### src/rtl/fetch_pc_unit.sv
// Fetch-stage PC generator with valid/ready instruction-memory requests, F/D register and hold buffer.
// Optional FETCH_MISALIGN_TRAP_EN: misaligned redirect targets raise a sticky trap instead of being aligned.
module fetch_pc_unit #(
  parameter logic [31:0] RESET_PC = 32'h0100_0000,
  parameter logic [31:0] NOP_INSN = 32'h0000_0013
) (
  input  logic        clk,
  input  logic        reset,
  input  logic [1:0]  PC_sel,
  input  logic [31:0] ret_pc,
  input  logic        stall,
  input  logic        imem_ready,
  input  logic [31:0] imem_rdata,
  output logic        imem_req,
  output logic [31:0] imem_addr,
  output logic [31:0] pc_f,
  output logic [31:0] pc_d,
  output logic [31:0] insn_d,
  output logic        valid_d,
  output logic        flush_d,
  output logic        flush_x,
  output logic        misalign_trap,
  output logic [31:0] bad_addr
);

  typedef enum logic [1:0] {S_RUN, S_WAIT, S_REDIR_PEND, S_HOLD} state_t;

  state_t      state, state_nx;
  logic [31:0] pc_f_nx, pc_d_nx, insn_d_nx;
  logic        valid_d_nx;
  logic [31:0] redir_pc, redir_pc_nx;
  logic [31:0] hold_pc, hold_pc_nx, hold_insn, hold_insn_nx;
  logic        redirect, take, req_base, trapped;
  logic [31:0] target;

  assign redirect  = (PC_sel == 2'b01) || (PC_sel == 2'b10);
  assign flush_d   = redirect;
  assign flush_x   = (PC_sel == 2'b10);
  assign imem_addr = pc_f;

`ifdef FETCH_MISALIGN_TRAP_EN
  logic        misaligned, trap_q, trap_nx;
  logic [31:0] bad_q, bad_nx;

  assign misaligned    = redirect && (ret_pc[1:0] != 2'b00);
  assign target        = ret_pc;
  assign take          = redirect && !misaligned;
  assign trapped       = trap_q;
  assign misalign_trap = trap_q;
  assign bad_addr      = bad_q;

  // Only the first misaligned target is recorded; the trap blocks fetch until reset.
  always_comb begin
    trap_nx = trap_q;
    bad_nx  = bad_q;
    if (misaligned && !trap_q) begin
      trap_nx = 1'b1;
      bad_nx  = ret_pc;
    end
  end

  always_ff @(posedge clk or posedge reset) begin
    if (reset) begin
      trap_q <= 1'b0;
      bad_q  <= 32'h0;
    end else begin
      trap_q <= trap_nx;
      bad_q  <= bad_nx;
    end
  end
`else
  assign target        = ret_pc & 32'hFFFF_FFFC;
  assign take          = redirect;
  assign trapped       = 1'b0;
  assign misalign_trap = 1'b0;
  assign bad_addr      = 32'h0;
`endif

  // An issued request must stay up until the memory completes it.
  always_comb begin
    case (state)
      S_RUN:                req_base = !stall && !redirect;
      S_WAIT, S_REDIR_PEND: req_base = 1'b1;
      default:              req_base = 1'b0;
    endcase
  end

  assign imem_req = req_base && !trapped;

  always_comb begin
    state_nx     = state;
    pc_f_nx      = pc_f;
    pc_d_nx      = pc_d;
    insn_d_nx    = insn_d;
    valid_d_nx   = valid_d;
    redir_pc_nx  = redir_pc;
    hold_pc_nx   = hold_pc;
    hold_insn_nx = hold_insn;

    if (redirect) begin
      insn_d_nx  = NOP_INSN;
      valid_d_nx = 1'b0;
      if (!take) begin
        state_nx = S_RUN;
      end else if ((state == S_WAIT || state == S_REDIR_PEND) && !imem_ready) begin
        redir_pc_nx = target;
        state_nx    = S_REDIR_PEND;
      end else begin
        pc_f_nx  = target;
        state_nx = S_RUN;
      end
    end else begin
      if (!stall) begin
        insn_d_nx  = NOP_INSN;
        valid_d_nx = 1'b0;
      end
      case (state)
        S_RUN: begin
          if (imem_req) begin
            if (imem_ready) begin
              pc_d_nx    = pc_f;
              insn_d_nx  = imem_rdata;
              valid_d_nx = 1'b1;
              pc_f_nx    = pc_f + 32'd4;
            end else begin
              state_nx = S_WAIT;
            end
          end
        end
        S_WAIT: begin
          if (imem_ready) begin
            pc_f_nx = pc_f + 32'd4;
            if (stall) begin
              hold_pc_nx   = pc_f;
              hold_insn_nx = imem_rdata;
              state_nx     = S_HOLD;
            end else begin
              pc_d_nx    = pc_f;
              insn_d_nx  = imem_rdata;
              valid_d_nx = 1'b1;
              state_nx   = S_RUN;
            end
          end
        end
        S_REDIR_PEND: begin
          if (imem_ready) begin
            pc_f_nx  = redir_pc;
            state_nx = S_RUN;
          end
        end
        default: begin
          if (!stall) begin
            pc_d_nx    = hold_pc;
            insn_d_nx  = hold_insn;
            valid_d_nx = 1'b1;
            state_nx   = S_RUN;
          end
        end
      endcase
    end
  end

  always_ff @(posedge clk or posedge reset) begin
    if (reset) begin
      state     <= S_RUN;
      pc_f      <= RESET_PC;
      pc_d      <= 32'h0;
      insn_d    <= NOP_INSN;
      valid_d   <= 1'b0;
      redir_pc  <= 32'h0;
      hold_pc   <= 32'h0;
      hold_insn <= 32'h0;
    end else begin
      state     <= state_nx;
      pc_f      <= pc_f_nx;
      pc_d      <= pc_d_nx;
      insn_d    <= insn_d_nx;
      valid_d   <= valid_d_nx;
      redir_pc  <= redir_pc_nx;
      hold_pc   <= hold_pc_nx;
      hold_insn <= hold_insn_nx;
    end
  end

endmodule

### config.mk
export PLATFORM = asap7
export DESIGN_NAME = fetch_pc_unit
export DESIGN_NICKNAME = d
export VERILOG_FILES = /design/src/rtl/fetch_pc_unit.sv
export SDC_FILE = /design/constraint.sdc
export NUM_CORES = 1
export LEC_CHECK = 0
export ABC_AREA = 1
export BUFFER_PORTS_ARGS = -buffer_cell BUFx2_ASAP7_75t_R
export CORE_UTILIZATION = 63
export CORNER = BC
export CTS_BUF_LIST = BUFx2_ASAP7_75t_R BUFx4_ASAP7_75t_R BUFx8_ASAP7_75t_R
export CTS_CLUSTER_SIZE = 25
export DETAILED_ROUTE_END_ITERATION = 6
export GPL_TIMING_DRIVEN = 0
export PLACE_DENSITY = 0.91
export SLEW_MARGIN = 20
export SYNTH_ARGS = -nofsm -noshare
export SYNTH_HDL_FRONTEND = slang
export SYNTH_SLANG_ARGS = --single-unit
### constraint.sdc
# times in ps, capacitances in fF
create_clock -name clk -period 920 [get_ports clk]
set_input_delay 46 -clock clk [delete_from_list [all_inputs] [get_ports clk]]
set_output_delay 46 -clock clk [all_outputs]
set_load 5 [all_outputs]
Yosys cells after proc, flatten, opt, wreduce, memory -nomap -nowiden
Cells that the tools add are included.
Word-level totals
  bits in registers: 193
  output and inout port bits: 165
  input bits: 70
  word-level logic and storage cells: 78
Operators by class
  muxes and demuxes: 37
  $add $sub $neg: 1
  reduce and logical (&&, ||, !) cells: 15
  equal/unequal tests: 15
  bitwise gates (word level): 2
Operators by type and width (number)
  32-bit two-way mux: 17
  32-bit one-hot mux with 3 select lines: 3
  32-bit by 3-bit adder with 32-bit output (second input constant): 1
  2-bit two-way mux: 8
  3-bit != test (second input constant): 4
  2-bit != test (second input constant): 5
  4-bit AND reduction: 2
  7-bit AND reduction: 1
  1-bit two-way mux: 6
  2-bit one-hot mux with 3 select lines: 1
  5-bit by 1-bit != test with 1-bit output (second input constant): 1
  5-bit AND reduction: 1
  2-bit by 1-bit == test with 1-bit output (second input constant): 2
  2-bit == test (second input constant): 2
  4-bit nonzero test: 1
  1-bit logical NOT: 3
  1-bit one-hot mux with 3 select lines: 1
  1-bit logical AND: 2
  2-bit logical NOT: 1
  1-bit logical OR: 2
  2-bit by 1-bit != test with 1-bit output (second input constant): 1
  1-bit NOT: 2
  1-bit one-hot mux with 2 select lines: 1
  2-bit AND reduction: 1
  2-bit OR reduction: 1

Longest topological paths before layout
Gate-level depths: netlist of the first run.
  depth in word-level cells: 8
  gate-level depth with buffers: 12
  depth with buffers taken out: 10

Worst setup path before layout of the first run
No wires, ideal clock.
  kind: register to register
  start point: register state[1]
  end point: register pc_f[31], in the netlist imem_addr[31]
  path buffers: 2
  library setup time: 15.1 ps
  path slack: 701.0 ps
  data required time: 904.9 ps
  arrival time: 203.8 ps
  stages on the path, launching flop included: 12
  period minus slack after synthesis: 219.0 ps
  cell sequence: DFFASRHQNx1 -> BUFx4f -> NOR2x2 -> INVx2 -> NAND2x2 -> OAI21x1 -> NAND3x1 -> NAND2x2 -> INVx4 -> BUFx4f -> NAND2x1 -> OAI21x1
On the way
  longest elaborated chain between the ends: 5
  elaborated cells between the ends (all ways): 14
  classes of those cells: eq/ne: 5; mux: 3; reduce/logical: 6
Ends and longest elaborated chain
  start: declaration: RTL line 28  | state_t state, state_nx;
  start signal: assignment: RTL line 174  | state <= state_nx;
  2-bit by 1-bit == test with 1-bit output / 2-bit == test (equally long branches): RTL line 81  | case (state)
  2-bit OR reduction: RTL line 81
  1-bit one-hot mux with 2 select lines (*): RTL line 81
  net imem_req: RTL line 14  | output logic imem_req,
  3-bit != test (no source line) (*)
  4-bit AND reduction (no source line) (*)
  end signal: assignment: RTL line 175  | pc_f <= pc_f_nx;
  end: declaration: RTL line 16  | output logic [31:0] pc_f,
Mark *: on every way through the listed nets, which the timed path passes. The rest lies on a longest branch.
A chain may end at the register's enable or synchronous reset.

Worst setup path in the final report of the first run
  start point: register state[1]
  end point: register hold_insn[9]
On the way
  longest elaborated chain between the ends: 2
Ends and longest elaborated chain
  2-bit by 1-bit == test with 1-bit output: RTL line 117  | case (state)
  4-bit AND reduction (no source line)
  end signal: assignment: RTL line 181  | hold_insn <= hold_insn_nx;
  end: declaration: RTL line 32  | logic [31:0] hold_pc, hold_pc_nx, hold_insn, hold_insn_nx;
No other way between the ends.

==> impl_metrics.tcl, run 1 <==
set metrics [dict create \
    diodes 0 \
    path_max_fanout 10 \
    wl_mm 3.71 \
    holdBufCountCts 61 \
    post-route-worst-setup-slack_ps 667 \
    tritoncts "built" \
    wire_per_inst_microns 2.06 \
    dpl_cell_area_sq_um 187 \
    cp-end-kind "flop" \
    fin_worst_skew_ps 5.28 \
    stdcell_count 1801 \
    rsz0062_at_grt "false" \
    io_buffer_count 192 \
    initial_core_util_pct 64.0 \
    place_hpwl_mm 2.80 \
    h-tree-depth 4 \
    synth_area_sq_um 159 \
    final_area_sq_um 198 \
    syn_inst 1170 \
    dp_cells 1706 \
    pin_count 235 \
    drtIter0Drc 226 \
    p_per_area_nw_per_um2 9520 \
    drv_slew 0 \
    overflow 0 \
    vias 12300 \
    cts_resized 0 \
    synth.distinct_cells 31 \
    viasPerCell 6.82 \
    ir_drop_v 0.00475 \
    row_count 58 \
    synth.area.top_cells "DFFASRHQNx1 45%, NOR2x1 7.1%, NAND2x1 7.1%" \
    final_cell_mix "376 x BUFx2, 187 x DFFASRHQNx1, 187 x TIEHIx1" \
    die_w_microns 17.9 \
    synth-seq-cells 187 \
    grt_usage_pct 13.9 \
    yosysWarnings 1 \
    nets 1742 \
    gp_congestion 0.608 \
    final_common_cell "BUFx2" \
    critPathMaxStageDelay_ps 42 \
    drive_gt1_share_pct 36.9 \
    clock_path_buffers 2 \
    clock-sinks 187 \
    place_ws_ps 663 \
    cp.buffers_inverters 4 \
    hold_class "input port to asynchronous set/reset pin" \
    setup.worst_path.class "flop to flop" \
    area_growth_syn_to_layout_pct 24.9 \
    cp.arrival_ps 300 \
    cts_buffers 17 \
    core_sq_um 248 \
    power.switching_w 0.000850 \
    drc 0 \
    root_buffer "BUFx4" \
    die_area_sq_um 319 \
    status "completed" \
    firstDrtPassIters 4 \
    fmax_mhz 3960 \
    comb_power_share_pct 55.1 \
    clkTransAtPathRegs_ps 16 \
    synth.top_cell.area_share_pct 44.7 \
    cap_violations 0 \
    grt_pass1_vias 11300 \
    hold_viol 0 \
    grt_max_degree 52 \
    required_ps 967 \
    path_cells "BUFx4f, INVx1, NOR2x1, AND3x1, NAND2x1, BUFx3, BUFx2, OA21x2" \
    final_util_pct 80.0 \
    die_h_microns 17.9 \
    tightest_slew_ps 74.6 \
    grt_pass1_wl_mm 5.77 \
    ant_nets 0 \
    slew_headroom_pct 76.7 \
    p_seq_share_pct 32.4 \
    postCtsSetupRepairBufs 0 \
    period_minus_slack_ps 253 \
    syn-mean-instance-area_sq_um 0.136 \
    p_clk_share_pct 12.5 \
    timing.setup.tns_ps 0 \
    fin_crit_sh_pct 27.5 \
    p_sw_share_pct 45.1 \
    crit_family "buffers and inverters" \
    slowest_stage "DFFASRHQNx1" \
    p_leak_nw 96.0 \
    ys_seq_area_share_pct 44.7 \
    n_fill_cell 1158 \
    insertion_delay_ps 62 \
    p_int_w 0.00104 \
    yosys.area.top_type "DFFASRHQNx1" \
    finalSetupViolations 0 \
    critPathLaunchType "flop" \
]
## state kept, by name (all words and copies together), names as in the netlist
name	cells
imem_addr	30
valid_d	1
insn_d	32
state	2
hold_pc	30
hold_insn	32
redir_pc	30
pc_d	30
## final timing paths
| kind | startpoint | end | slack [ps] | cells after the start |
|---|---|---|---|---|
| setup reg to reg | state[1] | hold_insn[9] | 667 | 8 |
| max in group asynchronous | reset | insn_d[0] | 799 | 5 |
| min in group clk | ret_pc[3] | redir_pc[3] | 7 | 3 |
| hold / removal | reset | pc_d[19] | 2 | 3 |
| hold reg to reg | pc_d[16] | pc_d[16] | 48 | 2 |
| setup / recovery | state[1] | hold_insn[9] | 667 | 8 |
## power groups by stage
stage | clock [W] | combinational, W | sequential [W]
detailed placement | 0 | 0.00102 | 0.000616
floorplan | 0 | 0.000846 | 0.000605
finish | 0.000235 | 0.00104 | 0.000611
global route | 0.000244 | 0.00108 | 0.000617
global placement | 0 | 0.00101 | 0.000621
CTS | 0.000234 | 0.00104 | 0.000609
## area by class of cell
| type | instances | area, sq um | share of cell area, % |
|---|---|---|---|
| multi-input combinational | 725 | 71.8 | 36.2 |
| sequential | 187 | 70.9 | 35.8 |
| timing repair buffer | 259 | 19.9 | 10.0 |
| buffer | 138 | 10.6 | 5.33 |
| tie | 226 | 9.89 | 4.99 |
| inverter | 118 | 5.28 | 2.66 |
| clock inverter | 15 | 3.59 | 1.81 |
| tap | 116 | 3.38 | 1.71 |
| clock buffer | 17 | 2.90 | 1.46 |
## stage by stage
step | hold slack (ps) | total power, W
floorplan | 45.5 | 0.00145
global placement | 47.1 | 0.00163
detailed placement | 47.1 | 0.00164
CTS | 0.267 | 0.00188
global route | 1.01 | 0.00194
finish | 1.55 | 0.00189
## kinds of logic after synthesis
family,Yosys count,synth area share (%)
AOI/OAI and AO/OA,366,24.4
and+or+nand+nor,350,19.9
buffers and inverters,256,9.96
DFF,187,44.7
xor gates and xnor gates,9,0.910
other,2,0.0552
## synth_stat cells
cell,count
AND2x2,67
AND3x1,8
AO21x1,119
AO22x1,3
AOI21x1,38
AOI22x1,1
BUFx2,121
BUFx3,11
BUFx4,1
BUFx4f,2
BUFx6f,3
DFFASRHQNx1,187
INVx1,114
INVx2,3
INVx4,1
NAND2x1,128
NAND2x2,3
NAND3x1,6
NOR2x1,129
NOR2x2,3
NOR3x1,3
OA21x2,105
OAI21x1,66
OAI22x1,34
OR2x2,1
OR3x1,1
OR4x1,1
TIEHIx1,1
TIELOx1,1
XNOR2x2,1
XOR2x2,8
## tightest hold or removal path: cells and delay by family
family / cells / cell delay (ps)
buffers and inverters: 3 / 39
## layer usage
layer	up-vias	part of all wire [%]	track usage (%)	routed length, microns
M1	4465	-	-	-
M6	0	0.11	0	4
M4	174	17	4.37	630
M5	2	3.2	3.36	119
M2	6418	32	33.2	1170
M7	-	0	0	0
M3	1216	48	27.9	1790
No activity file was read; power rests on OpenSTA's default activity.
==> run 2, diff against run 1 <==
--- a/config.mk
+++ b/config.mk
@@ -7,13 +7,13 @@
 export LEC_CHECK = 0
 export ABC_AREA = 1
 export BUFFER_PORTS_ARGS = -buffer_cell BUFx2_ASAP7_75t_R
-export CORE_UTILIZATION = 63
+export CORE_UTILIZATION = 58
 export CORNER = BC
 export CTS_BUF_LIST = BUFx2_ASAP7_75t_R BUFx4_ASAP7_75t_R BUFx8_ASAP7_75t_R
 export CTS_CLUSTER_SIZE = 25
 export DETAILED_ROUTE_END_ITERATION = 6
 export GPL_TIMING_DRIVEN = 0
-export PLACE_DENSITY = 0.91
+export PLACE_DENSITY = 0.85
 export SLEW_MARGIN = 20
 export SYNTH_ARGS = -nofsm -noshare
 export SYNTH_HDL_FRONTEND = slang
==> constraint.sdc (replaced) <==
# times in ps, capacitances in fF
create_clock -name clk -period 263 [get_ports clk]
set_input_delay 13.15 -clock clk [delete_from_list [all_inputs] [get_ports clk]]
set_output_delay 13.15 -clock clk [all_outputs]
set_load 5 [all_outputs]
==> impl_metrics.tcl, run 2 (same netlist as run 1, synthesis figures left out) <==
set metrics [dict create \
    p_seq_share_pct 31.5 \
    row_count 60 \
    use_m3_pct 28.7 \
    path_cells "BUFx4f, INVx1, NOR2x1, AND3x1, NAND2x2, BUFx3, BUFx3, OA21x2, BUFx2" \
    grt_pass1_vias 12300 \
    final_common_cell "BUFx2" \
    power.switching_w 0.00298 \
    rsz0062_at_grt "false" \
    p_int_w 0.00378 \
    viasPerCell 6.59 \
    reg_top3 "hold_insn: 32 flops, insn_d: 32 flops" \
    insertion_delay_ps 63 \
    wire_per_inst_microns 1.98 \
    ant_nets 0 \
    cp-end-kind "flop" \
    route.m4.wl_microns 577 \
    dr_wl_m3_mm 1.99 \
    h-tree-depth 4 \
    p_clk_share_pct 11.5 \
    gr-usage-m4_pct 3.71 \
    cap_violations 0 \
    wl_m2_mm 1.21 \
    tritoncts "built" \
    drive_gt1_share_pct 43.1 \
    ir_drop_v 0.0168 \
    diodes 0 \
    cpMostUsedCell "BUFx3" \
    wl_mm 3.93 \
    tightest_slew_ps 149 \
    fin_hold_ws_ps 2.23 \
    p_per_area_nw_per_um2 32100 \
    final_cell_mix "558 x BUFx2, 187 x DFFASRHQNx1, 187 x TIEHIx1" \
    grt_usage_pct 13.7 \
    p_sw_share_pct 44.1 \
    status "completed" \
    vias 13100 \
    pin_count 235 \
    io_buffer_count 192 \
    cp.arrival_ps 302 \
    root_buffer "BUFx4" \
    comb_power_share_pct 57.1 \
    path_max_fanout 10 \
    slowest_stage "DFFASRHQNx1" \
    clock-sinks 187 \
    grt_pass1_wl_mm 6.11 \
    die_h_microns 18.5 \
    die_w_microns 18.5 \
    critPathLaunchType "flop" \
    stdcell_count 1985 \
    drc 0 \
    hold_viol 0 \
    area_growth_syn_to_layout_pct 32.7 \
    drtIter0Drc 289 \
    period_minus_slack_ps 256 \
    grt_max_degree 58 \
    required_ps 309 \
    postCtsSetupRepairBufs 0 \
    hold_class "input port to flop" \
    critPathMaxStageDelay_ps 42 \
    cts_buffers 17 \
    setup.worst_path.class "flop to flop" \
    slew_headroom_pct 53.4 \
    core_sq_um 267 \
    p_leak_nw 104 \
    drv_slew 0 \
    dp_cells 1709 \
    nets 1923 \
    grt_busiest_layer "M2" \
    overflow 0 \
    gp_congestion 0.591 \
    use_m2_pct 31.0 \
    firstDrtPassIters 4 \
    clock_path_buffers 2 \
    fin_worst_skew_ps 6.14 \
    die_area_sq_um 344 \
    place_hpwl_mm 2.74 \
    fin_crit_sh_pct 97.4 \
    finalSetupViolations 0 \
    initial_core_util_pct 59.4 \
    clkTransAtPathRegs_ps 16 \
    fmax_mhz 3900 \
]
[run 2: cell types whose count changed in the layout (fill, tap and decap cells not counted), moves of 2 or more]
cell	delta
BUFx2	+182
CKINVDCx5p33	+2
CKINVDCx6p67	-2
CKINVDCx8	-2
[run 2: stage by stage]
step | TNS (ps) | setup slack, ps | total power, W | utilization (%) | area (sq um)
finish | 0 | 6.80 | 0.00676 | 78.9 | 210
global route | 0 | 3.56 | 0.00695 | 78.9 | 210
CTS | 0 | 4.37 | 0.00672 | 78.5 | 210
detailed placement | 0 | 13.5 | 0.00572 | 70.1 | 187
global placement | -340 | -88.4 | 0.00569 | 69.7 | 186
floorplan | 0 | 2.71 | 0.00506 | - | 168
[run 2: layout make-up]
cell class,count,area (sq um)
plain buffers,138,10.6
clock buffers,17,2.90
clock inverters,14,2.68
fillers,1285,56.4
inverters,118,5.31
multi-input cells,725,71.9
flip-flops and latches,187,70.9
well taps,120,3.50
tie cells,226,9.89
repair buffers,440,32.8
[run 2: power by group through the flow]
stage	Sequential, W	Clock, W	Combinational [W]
final	0.00213	0.000775	0.00386
after global routing	0.00215	0.000806	0.00400
after CTS	0.00212	0.000776	0.00382
after detailed placement	0.00215	0	0.00358
after global placement	0.00215	0	0.00354
after floorplan	0.00211	0	0.00296
[run 2: layer usage]
metal	vias to the layer above	part of all wire (%)
M1	4826	-
M2	6942	31
M3	1159	51
M4	161	15
M5	3	3.9
M6	0	0.076
M7	-	0
[run 2: worst paths after layout]
kind	start	endpoint	slack, ps	cells after the start
max in group asynchronous	reset	insn_d[1]	158	7
min reg2reg	hold_insn[1]	insn_d[1]	48	2
max reg2reg	state[1]	hold_insn[17]	7	9
min in group asynchronous	reset	hold_pc[11]	3	6
min	ret_pc[2]	imem_addr[2]	2	6
max	state[1]	hold_insn[17]	7	9
[run 2: worst max-delay path, delay by kind of cell, from the launching register on]
kind,cells,cell delay [ps]
buffers and inverters,5,112
and+or+nand+nor,3,65
AOI/OAI and AO/OA,1,19
DFF,1,42
[run 2: timing repair]
item                                    4_1_cts  5_1_grt
gates resized for setup                       0        1
endpoints found under the hold margin       174       14
endpoints found under the setup margin        0       22
hold buffers                                234       11
==> run 3, diff against run 2 <==
--- a/config.mk
+++ b/config.mk
@@ -7,6 +7,7 @@
 export LEC_CHECK = 0
 export ABC_AREA = 1
 export BUFFER_PORTS_ARGS = -buffer_cell BUFx2_ASAP7_75t_R
+export CORE_ASPECT_RATIO = 0.8
 export CORE_UTILIZATION = 58
 export CORNER = BC
 export CTS_BUF_LIST = BUFx2_ASAP7_75t_R BUFx4_ASAP7_75t_R BUFx8_ASAP7_75t_R
==> impl_metrics.tcl, run 3 (same netlist as run 1, synthesis figures left out) <==
set metrics [dict create \
    viasPerCell 6.64 \
    tightest_slew_ps 131 \
    firstDrtPassIters 4 \
    p_clk_share_pct 10.8 \
    grt_max_degree 67 \
    p_per_area_nw_per_um2 31900 \
    pin_count 235 \
    tritoncts "built" \
    ant_nets 0 \
    clock-sinks 187 \
    nets 1924 \
    root_buffer "BUFx4" \
    startpoint "state[1]" \
    wire_per_inst_microns 2.03 \
    grt_pass1_wl_mm 6.23 \
    worstReg2RegEnd "hold_insn[10]" \
    drtIter0Drc 233 \
    stdcell_count 1973 \
    cap_violations 0 \
    min_from "imem_rdata[29]" \
    critPathLaunchType "flop" \
    die_h_microns 16.8 \
    wl_m2_mm 1.31 \
    setup.worst_path.class "flop to flop" \
    clock_path_buffers 2 \
    comb_power_share_pct 57.2 \
    slowest_stage "DFFASRHQNx1" \
    slew_headroom_pct 59.0 \
    r2r-start "state[1]" \
    hold_viol 0 \
    final_cell_mix "561 x BUFx2, 187 x DFFASRHQNx1, 187 x TIEHIx1" \
    p_seq_share_pct 32.0 \
    period_minus_slack_ps 252 \
    fmax_mhz 3970 \
    finalSetupViolations 0 \
    area_growth_syn_to_layout_pct 31.3 \
    core_sq_um 268 \
    dr_wl_m3_mm 1.92 \
    required_ps 308 \
    p_int_w 0.00372 \
    cts_buffers 17 \
    fin_crit_sh_pct 95.8 \
    p_leak_nw 103 \
    place_ws_ps 10.6 \
    place_hpwl_mm 2.78 \
    h-tree-depth 4 \
    fin_hold_ws_ps 1.78 \
    drc 0 \
    power.switching_w 0.00293 \
    status "completed" \
    r2r_cells 8 \
    grt_pass1_vias 12200 \
    r2r_setup_slack_ps 11 \
    gp_congestion 0.599 \
    n_fill_cell 1298 \
    wl_mm 4.01 \
    grt_usage_pct 14.2 \
    reg_top3 "hold_insn: 32 flops, insn_d: 32 flops" \
    top_layer_used "M5" \
    drive_gt1_share_pct 43.1 \
    die_area_sq_um 344 \
    overflow 0 \
    drv_slew 0 \
    path_max_fanout 10 \
    initial_core_util_pct 59.1 \
    cp.arrival_ps 296 \
    p_sw_share_pct 44.0 \
    critPathMaxStageDelay_ps 42 \
    final_common_cell "BUFx2" \
    diodes 0 \
    route.m4.wl_microns 631 \
    hold_class "input port to flop" \
    ir_drop_v 0.00991 \
    post-route-worst-setup-slack_ps 11.1 \
    clkTransAtPathRegs_ps 19 \
    row_count 54 \
    vias 13100 \
    io_buffer_count 192 \
    die_w_microns 20.5 \
    fin_worst_skew_ps 6.02 \
    insertion_delay_ps 62 \
    rsz0062_at_grt "false" \
    cp-end-kind "flop" \
    path_cells "BUFx4f, INVx1, NOR2x1, AND3x1, NAND2x2, BUFx3, BUFx2, OA21x2" \
    dp_cells 1696 \
    cp-endpoint "hold_insn[10]" \
]
[run 3: metal layers]
layer	up-vias	track usage, %
M1	4827	-
M2	6975	34.5
M3	1136	28.2
M4	166	3.83
M5	0	3.60
M6	0	0
M7	-	0
[run 3: critical path, delay by kind of cell (launching register included)]
kind / cells / cell delay [ps]
and+or+nand+nor: 3 / 64
AOI/OAI and AO/OA: 1 / 20
buffers and inverters: 4 / 104
DFF: 1 / 42
[run 3: cell type report]
class                           count  area (sq um)  share of cell area (%)
Buffer                            138          10.6                    5.08
Timing Repair Buffer              441          32.7                    15.7
Tie cell                          226          9.89                    4.75
Tap cell                          108          3.15                    1.51
Inverter                          118          5.31                    2.55
Clock buffer                       19          3.05                    1.46
Sequential cell                   187          70.9                    34.0
Clock inverter                     11         0.889                   0.427
Multi-Input combinational cell    725          71.9                    34.5
[run 3: power by group through the flow]
stage	clock, W	sequential, W	combinational [W]
2_1_floorplan	0	0.00211	0.00296
3_3_place_gp	0	0.00215	0.00354
3_5_place_dp	0	0.00215	0.00358
4_1_cts	0.000718	0.00212	0.00377
5_1_grt	0.000744	0.00215	0.00394
6_report	0.000716	0.00213	0.00380
[run 3: how the worst min path moves through the flow]
| stage | endpoint | slack, ps | cells past startpoint |
|---|---|---|---|
| final | hold_insn[29] | 2 | 5 |
| after global routing | imem_addr[14] | 0.3 | 6 |
| after CTS | hold_insn[19] | 0.01 | 5 |
| after detailed placement | redir_pc[4] | 30 | 2 |
| after global placement | redir_pc[2] | 30 | 2 |
| after floorplan | redir_pc[30] | 16 | 1 |
[run 3: timing repair]
item / 4_1_cts / 5_1_grt
resized for setup: 0 / 2
setup buffers: 0 / 1
endpoints found under the setup margin: 0 / 9
hold endpoints to repair: 184 / 5
hold buffers: 241 / 5
[run 3: through the flow]
stage	power, W	setup TNS [ps]	utilization, %	instance area [sq um]
floorplan	0.00506	0	-	168
global placement	0.00569	-319	69.1	186
detailed placement	0.00573	0	69.4	186
CTS	0.00661	0	77.4	208
global route	0.00684	0	77.6	208
finish	0.00665	0	77.6	208
